==> src/rtl/booth_seq_multiplier_pkg.sv <==
// Shared definitions for the radix-4 Booth sequential multiplier.
//   WIDTH_DEF : default operand width
//   ST_*      : FSM state encoding (IDLE/RUN/DONE), also exposed on the debug port
//   SEG_*     : 3-bit Booth segment codes {b[2i+1], b[2i], b[2i-1]}
package booth_seq_multiplier_pkg;

  localparam int WIDTH_DEF = 26;

  localparam logic [1:0] ST_IDLE = 2'd0;
  localparam logic [1:0] ST_RUN  = 2'd1;
  localparam logic [1:0] ST_DONE = 2'd2;

  typedef enum logic [1:0] {
    S_IDLE = ST_IDLE,
    S_RUN  = ST_RUN,
    S_DONE = ST_DONE
  } state_e;

  // Booth segment codes and the partial product each selects
  localparam logic [2:0] SEG_Z0  = 3'b000;  // 0
  localparam logic [2:0] SEG_P1A = 3'b001;  // +A
  localparam logic [2:0] SEG_P1B = 3'b010;  // +A
  localparam logic [2:0] SEG_P2  = 3'b011;  // +2A
  localparam logic [2:0] SEG_M2  = 3'b100;  // -2A
  localparam logic [2:0] SEG_M1A = 3'b101;  // -A
  localparam logic [2:0] SEG_M1B = 3'b110;  // -A
  localparam logic [2:0] SEG_Z1  = 3'b111;  // 0

endpackage

==> src/rtl/booth_seq_multiplier_pp_select.sv <==
// Combinational radix-4 Booth partial-product selector.
//   A   in  WIDTH    signed multiplicand
//   seg in  3        Booth segment {b[2i+1], b[2i], b[2i-1]}
//   pp  out 2*WIDTH  signed partial product (0, +-A, +-2A), sign-extended
module booth_pp_select
  import booth_seq_multiplier_pkg::*;
#(
  parameter int WIDTH = WIDTH_DEF
) (
  input  logic [WIDTH-1:0]   A,
  input  logic [2:0]         seg,
  output logic [2*WIDTH-1:0] pp
);

  logic [2*WIDTH-1:0] a_ext;
  logic [2*WIDTH-1:0] a_ext_x2;

  // Working at full product width keeps +-2A of the most negative A exact.
  assign a_ext    = {{WIDTH{A[WIDTH-1]}}, A};
  assign a_ext_x2 = {a_ext[2*WIDTH-2:0], 1'b0};

  always_comb begin
    pp = '0;
    case (seg)
      SEG_Z0, SEG_Z1:   pp = '0;
      SEG_P1A, SEG_P1B: pp = a_ext;
      SEG_P2:           pp = a_ext_x2;
      SEG_M2:           pp = ~a_ext_x2 + 1'b1;
      SEG_M1A, SEG_M1B: pp = ~a_ext + 1'b1;
      default:          pp = '0;
    endcase
  end

endmodule

==> src/rtl/booth_seq_multiplier.sv <==
// Iterative radix-4 Booth multiplier: one Booth segment per RUN cycle,
// WIDTH/2 RUN cycles per product, exact 2*WIDTH signed result.
//   clk, rst      clock, synchronous active-high reset
//   in_valid      operand pair valid          in_ready  accepts (IDLE only)
//   multiplicand  signed A                    multiplier signed B
//   out_valid     product valid (held)        out_ready downstream accepts
//   product       signed A*B (zero unless out_valid)
//   busy          high in RUN or DONE         dbg_state FSM state (ST_* encoding)
//
// Handshake: a transfer happens on a rising edge where valid && ready are both
// high; the producer holds data and valid stable until that edge. Input side
// accepts only in IDLE, output side completes only in DONE; there is no bypass
// from DONE straight into a new operation.
module booth_seq_multiplier
  import booth_seq_multiplier_pkg::*;
#(
  parameter int WIDTH = WIDTH_DEF
) (
  input  logic               clk,
  input  logic               rst,
  input  logic               in_valid,
  output logic               in_ready,
  input  logic [WIDTH-1:0]   multiplicand,
  input  logic [WIDTH-1:0]   multiplier,
  output logic               out_valid,
  input  logic               out_ready,
  output logic [2*WIDTH-1:0] product,
  output logic               busy,
  output logic [1:0]         dbg_state
);

  localparam int NSEG  = WIDTH / 2;
  localparam int SEG_W = (NSEG > 1) ? $clog2(NSEG) : 1;

  state_e             state_q, state_d;
  logic [WIDTH-1:0]   a_q, a_d;
  logic [WIDTH:0]     sreg_q, sreg_d;      // {B, 1'b0}, shifted right 2 per segment
  logic [2*WIDTH-1:0] acc_q, acc_d;
  logic [SEG_W-1:0]   seg_idx_q, seg_idx_d;

  logic [2*WIDTH-1:0] pp;
  logic [2*WIDTH-1:0] pp_shifted;
  logic               last_seg;

  booth_pp_select #(.WIDTH(WIDTH)) u_pp_select (
    .A   (a_q),
    .seg (sreg_q[2:0]),
    .pp  (pp)
  );

  // Weight of segment i is 4^i; carries past 2*WIDTH are dropped, which is
  // exact because the true product always fits in 2*WIDTH signed bits.
  assign pp_shifted = pp << {seg_idx_q, 1'b0};
  assign last_seg   = (seg_idx_q == SEG_W'(NSEG - 1));

  always_comb begin
    state_d   = state_q;
    a_d       = a_q;
    sreg_d    = sreg_q;
    acc_d     = acc_q;
    seg_idx_d = seg_idx_q;
    unique case (state_q)
      S_IDLE: begin
        if (in_valid) begin
          a_d       = multiplicand;
          sreg_d    = {multiplier, 1'b0};
          acc_d     = '0;
          seg_idx_d = '0;
          state_d   = S_RUN;
        end
      end
      S_RUN: begin
        acc_d     = acc_q + pp_shifted;
        sreg_d    = {{2{sreg_q[WIDTH]}}, sreg_q[WIDTH:2]};
        seg_idx_d = seg_idx_q + SEG_W'(1);
        if (last_seg) begin
          state_d = S_DONE;
        end
      end
      S_DONE: begin
        if (out_ready) begin
          state_d = S_IDLE;
        end
      end
      default: state_d = S_IDLE;
    endcase
  end

  always_ff @(posedge clk) begin
    if (rst) begin
      state_q   <= S_IDLE;
      a_q       <= '0;
      sreg_q    <= '0;
      acc_q     <= '0;
      seg_idx_q <= '0;
    end else begin
      state_q   <= state_d;
      a_q       <= a_d;
      sreg_q    <= sreg_d;
      acc_q     <= acc_d;
      seg_idx_q <= seg_idx_d;
    end
  end

  assign in_ready  = (state_q == S_IDLE);
  assign out_valid = (state_q == S_DONE);
  assign busy      = (state_q == S_RUN) || (state_q == S_DONE);
  // Partial sums are not shown outside DONE.
  assign product   = out_valid ? acc_q : '0;
  assign dbg_state = state_q;

endmodule

==> config.mk <==
export PLATFORM = asap7
export DESIGN_NAME = booth_seq_multiplier
export DESIGN_NICKNAME = d
export VERILOG_FILES = /design/src/rtl/booth_seq_multiplier_pkg.sv /design/src/rtl/booth_seq_multiplier_pp_select.sv /design/src/rtl/booth_seq_multiplier.sv
export SDC_FILE = /design/constraint.sdc
export NUM_CORES = 1
export LEC_CHECK = 0
export ABC_AREA = 1
export BUFFER_PORTS_ARGS = -buffer_cell BUFx2_ASAP7_75t_R
export CORE_UTILIZATION = 50
export CORNER = BC
export DETAILED_ROUTE_END_ITERATION = 8
export PLACE_DENSITY_LB_ADDON = 0.1
export SLEW_MARGIN = 20
export SYNTH_ARGS = -nofsm -noshare
export SYNTH_HDL_FRONTEND = slang
export SYNTH_SLANG_ARGS = --single-unit
==> constraint.sdc <==
# times in ps, capacitances in fF
create_clock -name clk -period 416 [get_ports clk]
set_clock_uncertainty 15 [all_clocks]
set_input_delay 20.8 -clock clk [delete_from_list [all_inputs] [get_ports clk]]
set_output_delay 20.8 -clock clk [all_outputs]
set_load 5 [all_outputs]
======== Yosys cells after proc, flatten, opt, wreduce, memory -nomap -nowiden ========
Index checks and enable logic that the tools add are counted.
storage, ports and cells
  output and inout bits ................... 57
  logic and storage cells ................. 50
  register bits ........................... 111
  bits of input ports ..................... 56
cells by class
  reductions and logical operators ........ 11
  bitwise operators ....................... 3
  eq/ne operators ......................... 13
  add/subtract/negate cells ............... 4
  muxes and demuxes ....................... 12
  shift operators ......................... 1
operators with widths
  operator                                                               count
  52-bit one-hot mux with 5 select lines                                 1
  52-bit by 1-bit adder with 52-bit output, second input constant        2
  52-bit 2-to-1 mux                                                      2
  52-bit inverter                                                        2
  52-bit one-hot mux with 2 select lines                                 1
  27-bit one-hot mux with 2 select lines                                 1
  52-bit adder                                                           1
  52-bit by 5-bit << shifter with 52-bit output                          1
  27-bit 2-to-1 mux                                                      1
  3-bit equality test, second input constant                             4
  4-bit one-hot mux with 2 select lines                                  1
  3-bit by 2-bit equality test with 1-bit output, second input constant  2
  2-bit 2-to-1 mux                                                       3
  2-bit one-hot mux with 3 select lines                                  1
  3-bit AND reduction                                                    2
  2-bit OR reduction                                                     3
  4-bit by 1-bit adder with 4-bit output, second input constant          1
  4-bit equality test, second input constant                             1
  4-bit 2-to-1 mux                                                       1
  2-bit inequality test, second input constant                           2
  2-bit AND reduction                                                    2
  3-bit by 1-bit equality test with 1-bit output, second input constant  1
  3-bit zero test                                                        1
  2-bit by 1-bit equality test with 1-bit output, second input constant  1
  6 further kinds                                                        6

======== Depth between registers and ports, before layout ========
Gate-level depths: netlist of run 1.
  word-level depth ........................ 6
  gate-level depth with buffers ........... 29
  gate-level depth less buffers ........... 28

======== Modules after synthesis ========
A second synthesis of run 1 with hierarchy kept.
second synthesis, totals
  cells, all modules ...................... 2,806
  area total of the unflattened synthesis .. 296.353 um^2
by module, submodules not included
  module                cells an instance  sequential area each (um^2)  area an instance (um^2)  times used
  booth_seq_multiplier  2,558              32.368                       270.503                  1
  booth_pp_select       248                0.000                        25.850                   1

======== Worst setup path before layout of run 1 ========
Ideal clock, no wire load.
  path type ............................... register to register
  from .................................... register sreg_q[0]
  to ...................................... register acc_q[44]
  data required time ...................... 387.1 ps
  arrival time ............................ 427.2 ps
  path buffers ............................ 1
  stages on the path, launching flop included .. 24
  slack ................................... -40.1 ps
  cells stage by stage .................... DFFHQNx1 > NOR2x1 > NOR2x2 > NAND2x2 > INVx2 > BUFx4f > AO21x1 > NAND2x1 > NOR2x1 > FAx1 > NOR3x1 > OAI21x1 > OAI21x1 > AOI21x1 > NOR2x1 > OAI21x1 > OAI21x1 > AOI21x1 > NOR2x1 > NOR2x1 > NOR2x1 > NOR3x1 > OAI21x1 > AOI21x1
on the way
  cells in the longest elaborated chain, start to end .. 6
ends and longest elaborated chain
  item                                               line                                  source
  from (decl)                                        booth_seq_multiplier.sv:37            logic [WIDTH:0] sreg_q, sreg_d;
  from (signal assigned)                             booth_seq_multiplier.sv:99            sreg_q <= sreg_d;
  3-bit equality test (tied with other cells)        booth_seq_multiplier_pp_select.sv:24  case (seg)
  2-bit OR reduction                                 booth_seq_multiplier_pp_select.sv:24
  52-bit one-hot mux with 5 select lines (*)         booth_seq_multiplier_pp_select.sv:24
  52-bit by 5-bit << shifter with 52-bit output (*)  booth_seq_multiplier.sv:53            assign pp_shifted = pp << {seg_idx_q, 1'b0};
  52-bit adder (*)                                   booth_seq_multiplier.sv:73            acc_d = acc_q + pp_shifted;
  52-bit one-hot mux with 2 select lines (*)         booth_seq_multiplier.sv:62            unique case (state_q)
  to (signal assigned)                               booth_seq_multiplier.sv:94            acc_q <= '0;
  to (signal assigned)                               booth_seq_multiplier.sv:100           acc_q <= acc_d;
  to (decl)                                          booth_seq_multiplier.sv:38            logic [2*WIDTH-1:0] acc_q, acc_d;
Mark *: on every way between the ends. The rest lies on a longest branch, timed or not.
A chain may end at the register's enable or synchronous reset.

======== Worst setup path in the final report of run 1 ========
  from .................................... register a_q[8]
  to ...................................... register acc_q[51]
on the way
  cells in the longest elaborated chain, start to end .. 6
ends and longest elaborated chain
  item                                                         line                                                                        source
  from (decl)                                                  booth_seq_multiplier.sv:36                                                  logic [WIDTH-1:0] a_q, a_d;
  from (signal assigned)                                       booth_seq_multiplier.sv:92                                                  a_q <= '0;
  from (signal assigned)                                       booth_seq_multiplier.sv:98                                                  a_q <= a_d;
  52-bit inverter (on tied branches)                           booth_seq_multiplier_pp_select.sv:29, booth_seq_multiplier_pp_select.sv:28
  52-bit by 1-bit adder with 52-bit output (on tied branches)  booth_seq_multiplier_pp_select.sv:29, booth_seq_multiplier_pp_select.sv:28
  52-bit one-hot mux with 5 select lines (*)                   booth_seq_multiplier_pp_select.sv:24
  52-bit by 5-bit << shifter with 52-bit output (*)            booth_seq_multiplier.sv:53
  52-bit adder (*)                                             booth_seq_multiplier.sv:73
  52-bit one-hot mux with 2 select lines (*)                   booth_seq_multiplier.sv:62
Marked as above.

==> results of run 1 <==
-- cell families after synthesis --
family	after synthesis	synth area share
xor+xnor	66	0.0464
simple gates	744	0.322
flops	111	0.142
fa+ha+maj	3	0.00204
buf+inv	435	0.102
compound gates	777	0.386
-- power groups by stage --
stage	combinational, mW	clock, mW	sequential, mW
finish	1.11	0.322	0.466
global route	1.16	0.337	0.467
CTS	1.08	0.325	0.466
detailed placement	1.02	0	0.481
global placement	1.02	0	0.481
floorplan	0.752	0	0.481
-- sequential cells by signal (all words and copies together) (netlist names) --
signal,flops
dbg_state,2
acc_q,52
seg_idx_q,4
sreg_q,27
a_q,26
-- what timing repair did --
action | CTS | global route
endpoints found under the hold margin | 53 | 1
cloned | 1 | 0
endpoints found under the setup margin | 36 | 39
hold buffers | 108 | 1
pin swaps | 120 | 87
resized for setup | 39 | 24
setup buffers | 37 | 30
-- cell usage in the layout, fill, tap and decap left out, types with 2 or more instances in the layout --
master	Yosys	layout
AND4x1	3	3
AND2x2	51	48
XOR2x2	62	62
AOI21x1	304	304
NAND3x2	1	4
INVx2	14	32
NOR3x1	29	28
NOR2x2	18	42
OA211x2	49	49
AO21x2	0	3
AOI211x1	2	2
NAND2x1	303	273
OR2x2	4	4
AO32x1	5	5
BUFx3	9	388
BUFx8	1	9
NAND2x2	22	52
CKINVDCx5p33	0	2
AO22x1	3	3
OA21x2	36	36
MAJx2	2	2
BUFx6f	3	38
AO21x1	89	86
NAND3x1	50	47
INVx4	2	3
OAI21x1	274	274
INVx1	320	300
AOI22x1	9	9
BUFx2	69	221
AND2x4	3	6
XNOR2x2	3	3
DFFHQNx2	0	5
NOR2x1	194	170
AND3x1	64	64
DFFHQNx1	111	106
OAI22x1	4	4
-- worst max-delay path: cells and delay by family (launching register included) --
family,cells,cell delay (ps)
and+or+nand+nor,11,164
AOI/OAI and AO/OA,10,116
buffers and inverters,4,69
DFF,1,41
xor gates and xnor gates,1,29
-- worst paths after layout --
check,from,to,slack [ps]
max reg2reg,a_q[8],acc_q[51],-41
min,multiplicand[1],a_q[1],5
min reg2reg,acc_q[0],acc_q[0],34
max,a_q[8],acc_q[51],-41
-- routing by layer --
metal | part of all wire | vias to the layer above
M5 | 0.018 | 0
M3 | 0.52 | 827
M6 | 0 | 0
M7 | 0 | -
M2 | 0.38 | 10800
M4 | 0.076 | 100
M1 | - | 8102
-- through the flow --
stage               TNS [ps]  utilization  instances
floorplan               -581            -       2136
global placement        -818        0.596       2666
detailed placement      -922        0.596       2666
CTS                     -936        0.634       2827
global route           -1630        0.644       2858
finish                 -1040        0.644       2858
-- layout make-up --
type / instances / share of cell area
clock buffer: 9 / 0.00545
clock inverter: 7 / 0.00857
inverter: 337 / 0.0534
multi-input combinational: 1590 / 0.611
sequential: 111 / 0.112
tap: 156 / 0.0157
timing repair buffer: 648 / 0.193
==> impl_metrics.tcl, run 1 <==
set metrics [dict create \
    io_pins 113 \
    p_leak_nw 211 \
    die_h_um 23.4 \
    synth_most_common_cell "INVx1" \
    cp.arrival_ps 479 \
    critPathKind "register to register" \
    combPwrFrac 0.586 \
    syn_area_per_cell_sq_um 0.107 \
    place_ws_ps -37.6 \
    diodes 0 \
    tightestPinTransition_ps 227 \
    yosysSeqAreaShare 0.142 \
    grt_pass1_wl_mm 9.38 \
    fin_nets 2754 \
    dr_wl_m4_um 455 \
    multi_input_area_sq_um 177 \
    grt_pass1_vias 18200 \
    cts_tree "built" \
    cp-end-kind "register" \
    p_int_mw 1.06 \
    fill_cells 2562 \
    hp-class "input port to register" \
    slowest_stage "DFFHQNx1" \
    critPathMaxStageDelay_ps 41 \
    drv_cap 0 \
    peakVddDrop_mv 5.53 \
    rsz0062_at_grt "true" \
    gr-total-overflow 0 \
    synth_area_leader_cell "AOI21x1" \
    clk_pin_slew_ps 18 \
    p_sw_uw 841 \
    via_count 19800 \
    synth_top_flop_cell "DFFHQNx1" \
    rows 78 \
    async_flop_share 0 \
    io_buffers 112 \
    worstPathRequired_ps 438 \
    pwr-share-seq 0.245 \
    ys_warn_count 1 \
    finalSetupViolCount 37 \
    fmax_ghz 2.19 \
    layout_min_cycle_time_ps 457 \
    wl_per_cell_um 2.09 \
    fp.coreArea_sq_um 449 \
    dp_hpwl_mm 4.98 \
    grt_max_degree 56 \
    drc 0 \
    cts_num_sinks 111 \
    crit_path_frequent_cell "AOI21x1" \
    postRouteAntennaNets 0 \
    ys_ff_latch 111 \
    fin_area_sq_um 289 \
    drt-vias-per-instance 6.94 \
    yosysTopAreaCellShare 0.155 \
    globalRoutem3Util 0.287 \
    grtUsagem4 0.0271 \
    finalWirelength_mm 5.96 \
    drt_first_pass_iters 4 \
    wl_m3_mm 3.12 \
    worstSetupStartpointType "register" \
    synth.distinct_cells 43 \
    register_area_sq_um 32.4 \
    wl_m2_mm 2.28 \
    synth_cells 2136 \
    hold_path_depth 5 \
    syn_area_sq_um 229 \
    violations "setup timing" \
    root_buffer "BUFx8" \
    synth_area_leaders "AOI21x1, DFFHQNx1, OAI21x1" \
    fin_crit_sh 1.10 \
    die_area_sq_um 547 \
    htreeDepth 3 \
    start_util 0.509 \
    layout_setup_ws_ps -40.8 \
    p_clk_frac 0.169 \
    area_delta_synth_final_pct 26.5 \
    gr-max-usage-layer "M2" \
    p_total_mw 1.90 \
    ff2ff_path_depth 26 \
    syn-num-nets 2193 \
    max_slew_margin 0.292 \
    drive_gt1_frac 0.378 \
    cts_buffer_depth 2 \
    cts_inserted_buffers 9 \
    placed_cell_area_sq_um 268 \
    synth_common_cells "INVx1, AOI21x1, NAND2x1" \
    grtUsageTotal 0.132 \
    clk_latency_ps 52 \
    dieWidth_um 23.4 \
    holdWs_ps 4.97 \
    p_sw_frac 0.442 \
    slew_viol_final 0 \
    gp_congestion 0.644 \
    hold_viol 0 \
    power.density_mw_per_mm2 6580 \
    m2_usage 0.302 \
    critPathMaxFanout 5 \
    status "finished, violations left" \
    drt_iter0_drc 271 \
]
Power figures use the tool's default switching activity.
==> run 2: changes to the inputs <==
CORE_ASPECT_RATIO = 1.75   (was default)
MAX_ROUTING_LAYER = M5   (was default)
==> run 2 against run 1 <==
Net effect:
- the run still ends with setup timing unresolved
- total power increased by 0.22%
- final cell count increased by 2.1%
- clock power about the same
==> impl_metrics.tcl, run 2 (synthesis gave the netlist of run 1 again) <==
set metrics [dict create \
    slowest_stage "DFFHQNx2" \
    io_buffers 112 \
    drt_iter0_drc 247 \
    clk_pin_slew_ps 32 \
    diodes 0 \
    drv_cap 0 \
    die_h_um 30.3 \
    grtUsageTotal 0.181 \
    fill_cells 2681 \
    critPathMaxStageDelay_ps 49 \
    via_count 19600 \
    start_util 0.506 \
    drc 0 \
    slew_viol_final 0 \
    finalWirelength_mm 6.20 \
    cp-end-kind "register" \
    top_regs "acc_q x52, sreg_q x27, a_q x26" \
    layout_setup_ws_ps -46.8 \
    peakVddDrop_mv 3.12 \
    p_leak_nw 213 \
    worstSetupStartpointType "register" \
    drive_gt1_frac 0.377 \
    largest_reg_flops 52 \
    htreeDepth 3 \
    final_cell_mix "BUFx3, AOI21x1, INVx1" \
    fin_area_sq_um 291 \
    critPathKind "register to register" \
    place_inst 2760 \
    min_from "rst" \
    layout_min_cycle_time_ps 463 \
    max_slew_margin 0.435 \
    cts_inserted_buffers 9 \
    critPathMaxFanout 4 \
    dp_hpwl_mm 5.29 \
    drt-vias-per-instance 6.71 \
    postRouteAntennaNets 0 \
    mostFrequentLayoutCell "BUFx3" \
    grt_pass1_wl_mm 9.66 \
    fin_nets 2763 \
    rsz0062_at_grt "true" \
    io_pins 113 \
    drt_first_pass_iters 5 \
    dieWidth_um 18.2 \
    rows 104 \
    multi_input_area_sq_um 176 \
    die_area_sq_um 550 \
    tightestPinTransition_ps 181 \
    startpoint "a_q[0]" \
    cp.arrival_ps 484 \
    fmax_ghz 2.16 \
    clk_latency_ps 51 \
    fp.coreArea_sq_um 452 \
    gr-total-overflow 0 \
    register_area_sq_um 32.4 \
    finalSetupViolCount 35 \
    hp-class "input port to register" \
    tns_ps -1257 \
    status "finished, violations left" \
    area_delta_synth_final_pct 27.5 \
    power.density_mw_per_mm2 6540 \
    crit_path_frequent_cell "AOI21x1" \
    wl_per_cell_um 2.12 \
    violations "setup timing" \
    root_buffer "BUFx8" \
    cts_tree "built" \
    grt_max_degree 55 \
    grt_pass1_vias 19000 \
    gp_congestion 0.710 \
    placed_cell_area_sq_um 274 \
    largest-register "acc_q" \
    fin_crit_sh 1.11 \
    cts_num_sinks 111 \
    fin_cells 2919 \
    worstPathRequired_ps 437 \
    cts_buffer_depth 2 \
    reg2reg_from "a_q[0]" \
    hold_viol 0 \
]
-- run 2: cell count changes in the layout (fill, tap and decap cells not counted), sizes merged --
cell / delta
INV: +2
BUF: +9
CKINVDC: -2
-- run 2: per-layer routing --
layer  up-vias  track usage  wire [um]
M7           -            -          0
M3         701        0.340       3660
M4          91       0.0203        344
M6           0            -          0
M5           0       0.0407        254
M1        8119            -          -
M2       10700        0.258       1940
-- run 2: stage by stage --
step / utilization / hold slack, ps / setup slack [ps] / power, mW
2_1_floorplan: - / 17.1 / -28.7 / 1.23
3_3_place_gp: 0.606 / 30.5 / -37.1 / 1.53
3_5_place_dp: 0.606 / 31.2 / -40.5 / 1.54
4_1_cts: 0.641 / 0.163 / -41.4 / 1.89
5_1_grt: 0.645 / 1.04 / -57.2 / 1.96
6_report: 0.645 / 0.303 / -46.8 / 1.91
-- run 2: path summary, 6_finish.rpt --
path | endpoint | slack (ps) | cells past startpoint
max | acc_q[50] | -47 | 25
max reg2reg | acc_q[50] | -47 | 25
min reg2reg | sreg_q[25] | 33 | 2
min | acc_q[5] | 0.3 | 3
-- run 2: layout make-up --
type / count / area share
tap: 208 / 0.0208
sequential: 111 / 0.111
timing repair buffer: 657 / 0.198
clock buffer: 9 / 0.00540
inverter: 337 / 0.0528
clock inverter: 7 / 0.00680
multi-input combinational: 1590 / 0.605
-- run 2: critical path, delay by kind of cell, from the launching register on --
family          cells  cell delay [ps]
xor+xnor            1               29
buf+inv             5               80
flops               1               49
compound gates     10              136
simple gates        9              131
-- run 2: where the power goes --
group / leakage, nW / total [mW] / internal, mW / switching, mW
Clock: 2.36 / 0.320 / 0.123 / 0.197
Sequential: 18.3 / 0.466 / 0.440 / 0.0262
Combinational: 193 / 1.12 / 0.502 / 0.619
Total: 213 / 1.91 / 1.06 / 0.842
-- run 2: timing repair --
action,4_1_cts,5_1_grt
gates resized for setup,38,18
hold buffers,100,1
setup endpoints to repair,36,39
setup buffers,34,14
hold endpoints to repair,70,2
pin swaps,109,51
==> run 3: changes to the inputs <==
PLACE_DENSITY = 0.68   (was default)
PLACE_DENSITY_LB_ADDON = default   (was 0.1)
clock period = 530 ps   (was 416 ps; I/O delays follow)
==> run 3 against run 2 <==
Net effect:
- the flow now finishes without violations
- total power is 32% lower
- non-clock buffer count is 452 lower
- highest routed layer unchanged
- global-route usage is 1.6 points lower
- largest cell class unchanged
- first-iteration DRC count is 10% higher
==> impl_metrics.tcl, run 3 (synthesis gave the netlist of run 1 again) <==
set metrics [dict create \
    status "complete, no violations" \
    grtUsageTotal 0.165 \
    drv_cap 0 \
    wl_per_cell_um 2.32 \
    root_buffer "BUFx8" \
    hold_viol 0 \
    hold_path_depth 3 \
    finalWirelength_mm 5.73 \
    die_h_um 30.3 \
    gp_congestion 0.713 \
    cts_buffer_depth 2 \
    die_area_sq_um 550 \
    critPathMaxFanout 8 \
    cp.arrival_ps 532 \
    dieWidth_um 18.2 \
    p_int_uw 688 \
    critPathKind "register to register" \
    postRouteAntennaNets 0 \
    tns_ps 0 \
    power.density_mw_per_mm2 5240 \
    final_cell_mix "INVx1, AOI21x1, NAND2x1" \
    cts_inserted_buffers 9 \
    pwr-share-seq 0.287 \
    fin_cells 2467 \
    io_pins 113 \
    cts_num_sinks 111 \
    drt_iter0_drc 272 \
    gr-total-overflow 0 \
    hp-class "input port to register" \
    rrSetupSlack_ps 18 \
    grt_pass1_wl_mm 8.81 \
    place_ws_ps 18.5 \
    diodes 0 \
    fp.coreArea_sq_um 452 \
    clk_latency_ps 49 \
    via_count 17800 \
    combPwrFrac 0.522 \
    clk_pin_slew_ps 22 \
    rows 104 \
    p_sw_uw 604 \
    rsz0062_at_grt "false" \
    p_sw_frac 0.467 \
    fmax_ghz 1.95 \
    start_util 0.506 \
    p_total_mw 1.29 \
    place_inst 2386 \
    slew_viol_final 0 \
    peakVddDrop_mv 2.58 \
    p_leak_nw 158 \
    fill_cells 2582 \
    htreeDepth 3 \
    fin_nets 2311 \
    fin_crit_sh 0.966 \
    largest_reg_flops 52 \
    max_slew_margin 0.351 \
    area_delta_synth_final_pct 7.85 \
    drt_first_pass_iters 4 \
    p_clk_frac 0.191 \
    grt_pass1_vias 16800 \
    cts_tree "built" \
    mostFrequentLayoutCell "INVx1" \
    dp_hpwl_mm 4.85 \
    worstPathRequired_ps 550 \
    drive_gt1_frac 0.221 \
    layout_min_cycle_time_ps 512 \
    cp-end-kind "register" \
    drc 0 \
    ff2ff_path_depth 22 \
    finalSetupViolCount 0 \
    worstSetupStartpointType "register" \
    layout_setup_ws_ps 17.8 \
    drt-vias-per-instance 7.22 \
    largest-register "acc_q" \
    grt_max_degree 65 \
    top_regs "acc_q x52, sreg_q x27, a_q x26" \
    tightestPinTransition_ps 208 \
    io_buffers 112 \
]
-- run 3: cell count changes in the layout (fill, tap and decap cells not counted), moves of 4 or more --
| cell | previous run | this run |
|---|---|---|
| NOR2x2 | 41 | 19 |
| INVx2 | 31 | 18 |
| NAND2x2 | 50 | 23 |
| DFFHQNx2 | 5 | 1 |
| BUFx6f | 47 | 6 |
| NAND2x1 | 275 | 302 |
| BUFx2 | 213 | 168 |
| NOR2x1 | 171 | 193 |
| INVx1 | 302 | 316 |
| BUFx3 | 393 | 29 |
| DFFHQNx1 | 106 | 110 |
-- run 3: layout make-up --
cell class | count | area, sq um | area share
sequential | 111 | 32.4 | 0.131
clock buffer | 9 | 1.57 | 0.00639
inverter | 337 | 15.1 | 0.0615
multi-input combinational | 1590 | 173 | 0.702
tap | 208 | 6.07 | 0.0246
clock inverter | 7 | 2.04 | 0.00828
timing repair buffer | 205 | 16.3 | 0.0661
-- run 3: worst paths after layout --
check,start,to
min,in_valid,sreg_q[24]
max reg2reg,sreg_q[1],acc_q[44]
min reg2reg,sreg_q[25],sreg_q[25]
max,sreg_q[1],acc_q[44]
-- run 3: worst max-delay path: stages, from the launching register on --
cell	delay (ps)
DFFHQNx1	46
NOR2x1	26
NOR2x2	28
NAND2x2	28
OAI21x1	14
AO21x1	23
NAND2x1	24
NOR2x1	22
FAx1	35
NOR3x1	23
OAI21x1	19
OAI21x1	15
AOI21x1	21
NOR2x1	12
OAI21x1	16
OAI21x1	16
AOI21x1	18
NOR2x1	20
NOR2x1	21
NOR2x1	14
NOR3x1	10
OAI21x1	10
AOI21x1	12
-- run 3: metrics by stage --
step | util | area (sq um) | hold slack (ps)
after global routing | 0.546 | 247 | 2.17
after CTS | 0.543 | 245 | 2.27
after detailed placement | 0.526 | 238 | 30.9
after floorplan | - | 229 | 22.8
final | 0.546 | 247 | 5.38
after global placement | 0.526 | 238 | 30.6
-- run 3: power groups by stage --
| stage | registers [mW] | clock network (mW) | logic [mW] |
|---|---|---|---|
| after global routing | 0.372 | 0.257 | 0.699 |
| after floorplan | 0.377 | 0 | 0.583 |
| after CTS | 0.371 | 0.248 | 0.667 |
| after global placement | 0.382 | 0 | 0.652 |
| after detailed placement | 0.383 | 0 | 0.657 |
| final | 0.371 | 0.246 | 0.675 |
-- run 3: metal layers --
layer  global-route usage  part of all wire  up-vias  wire length, um
M3                  0.304              0.58      766             3310
M5                 0.0441             0.051        0              291
M7                      -                 0        -                0
M1                      -                 -     7219                -
M4                 0.0195             0.059      143              340
M6                      -                 0        0                0
M2                  0.236              0.31     9695             1790
-- run 3: timing repair --
item / in CTS / in global routing
setup buffers: 0 / 7
hold endpoints to repair: 52 / 0
hold buffers: 56 / 0
setup endpoints to repair: 0 / 4
resized for setup: 0 / 1
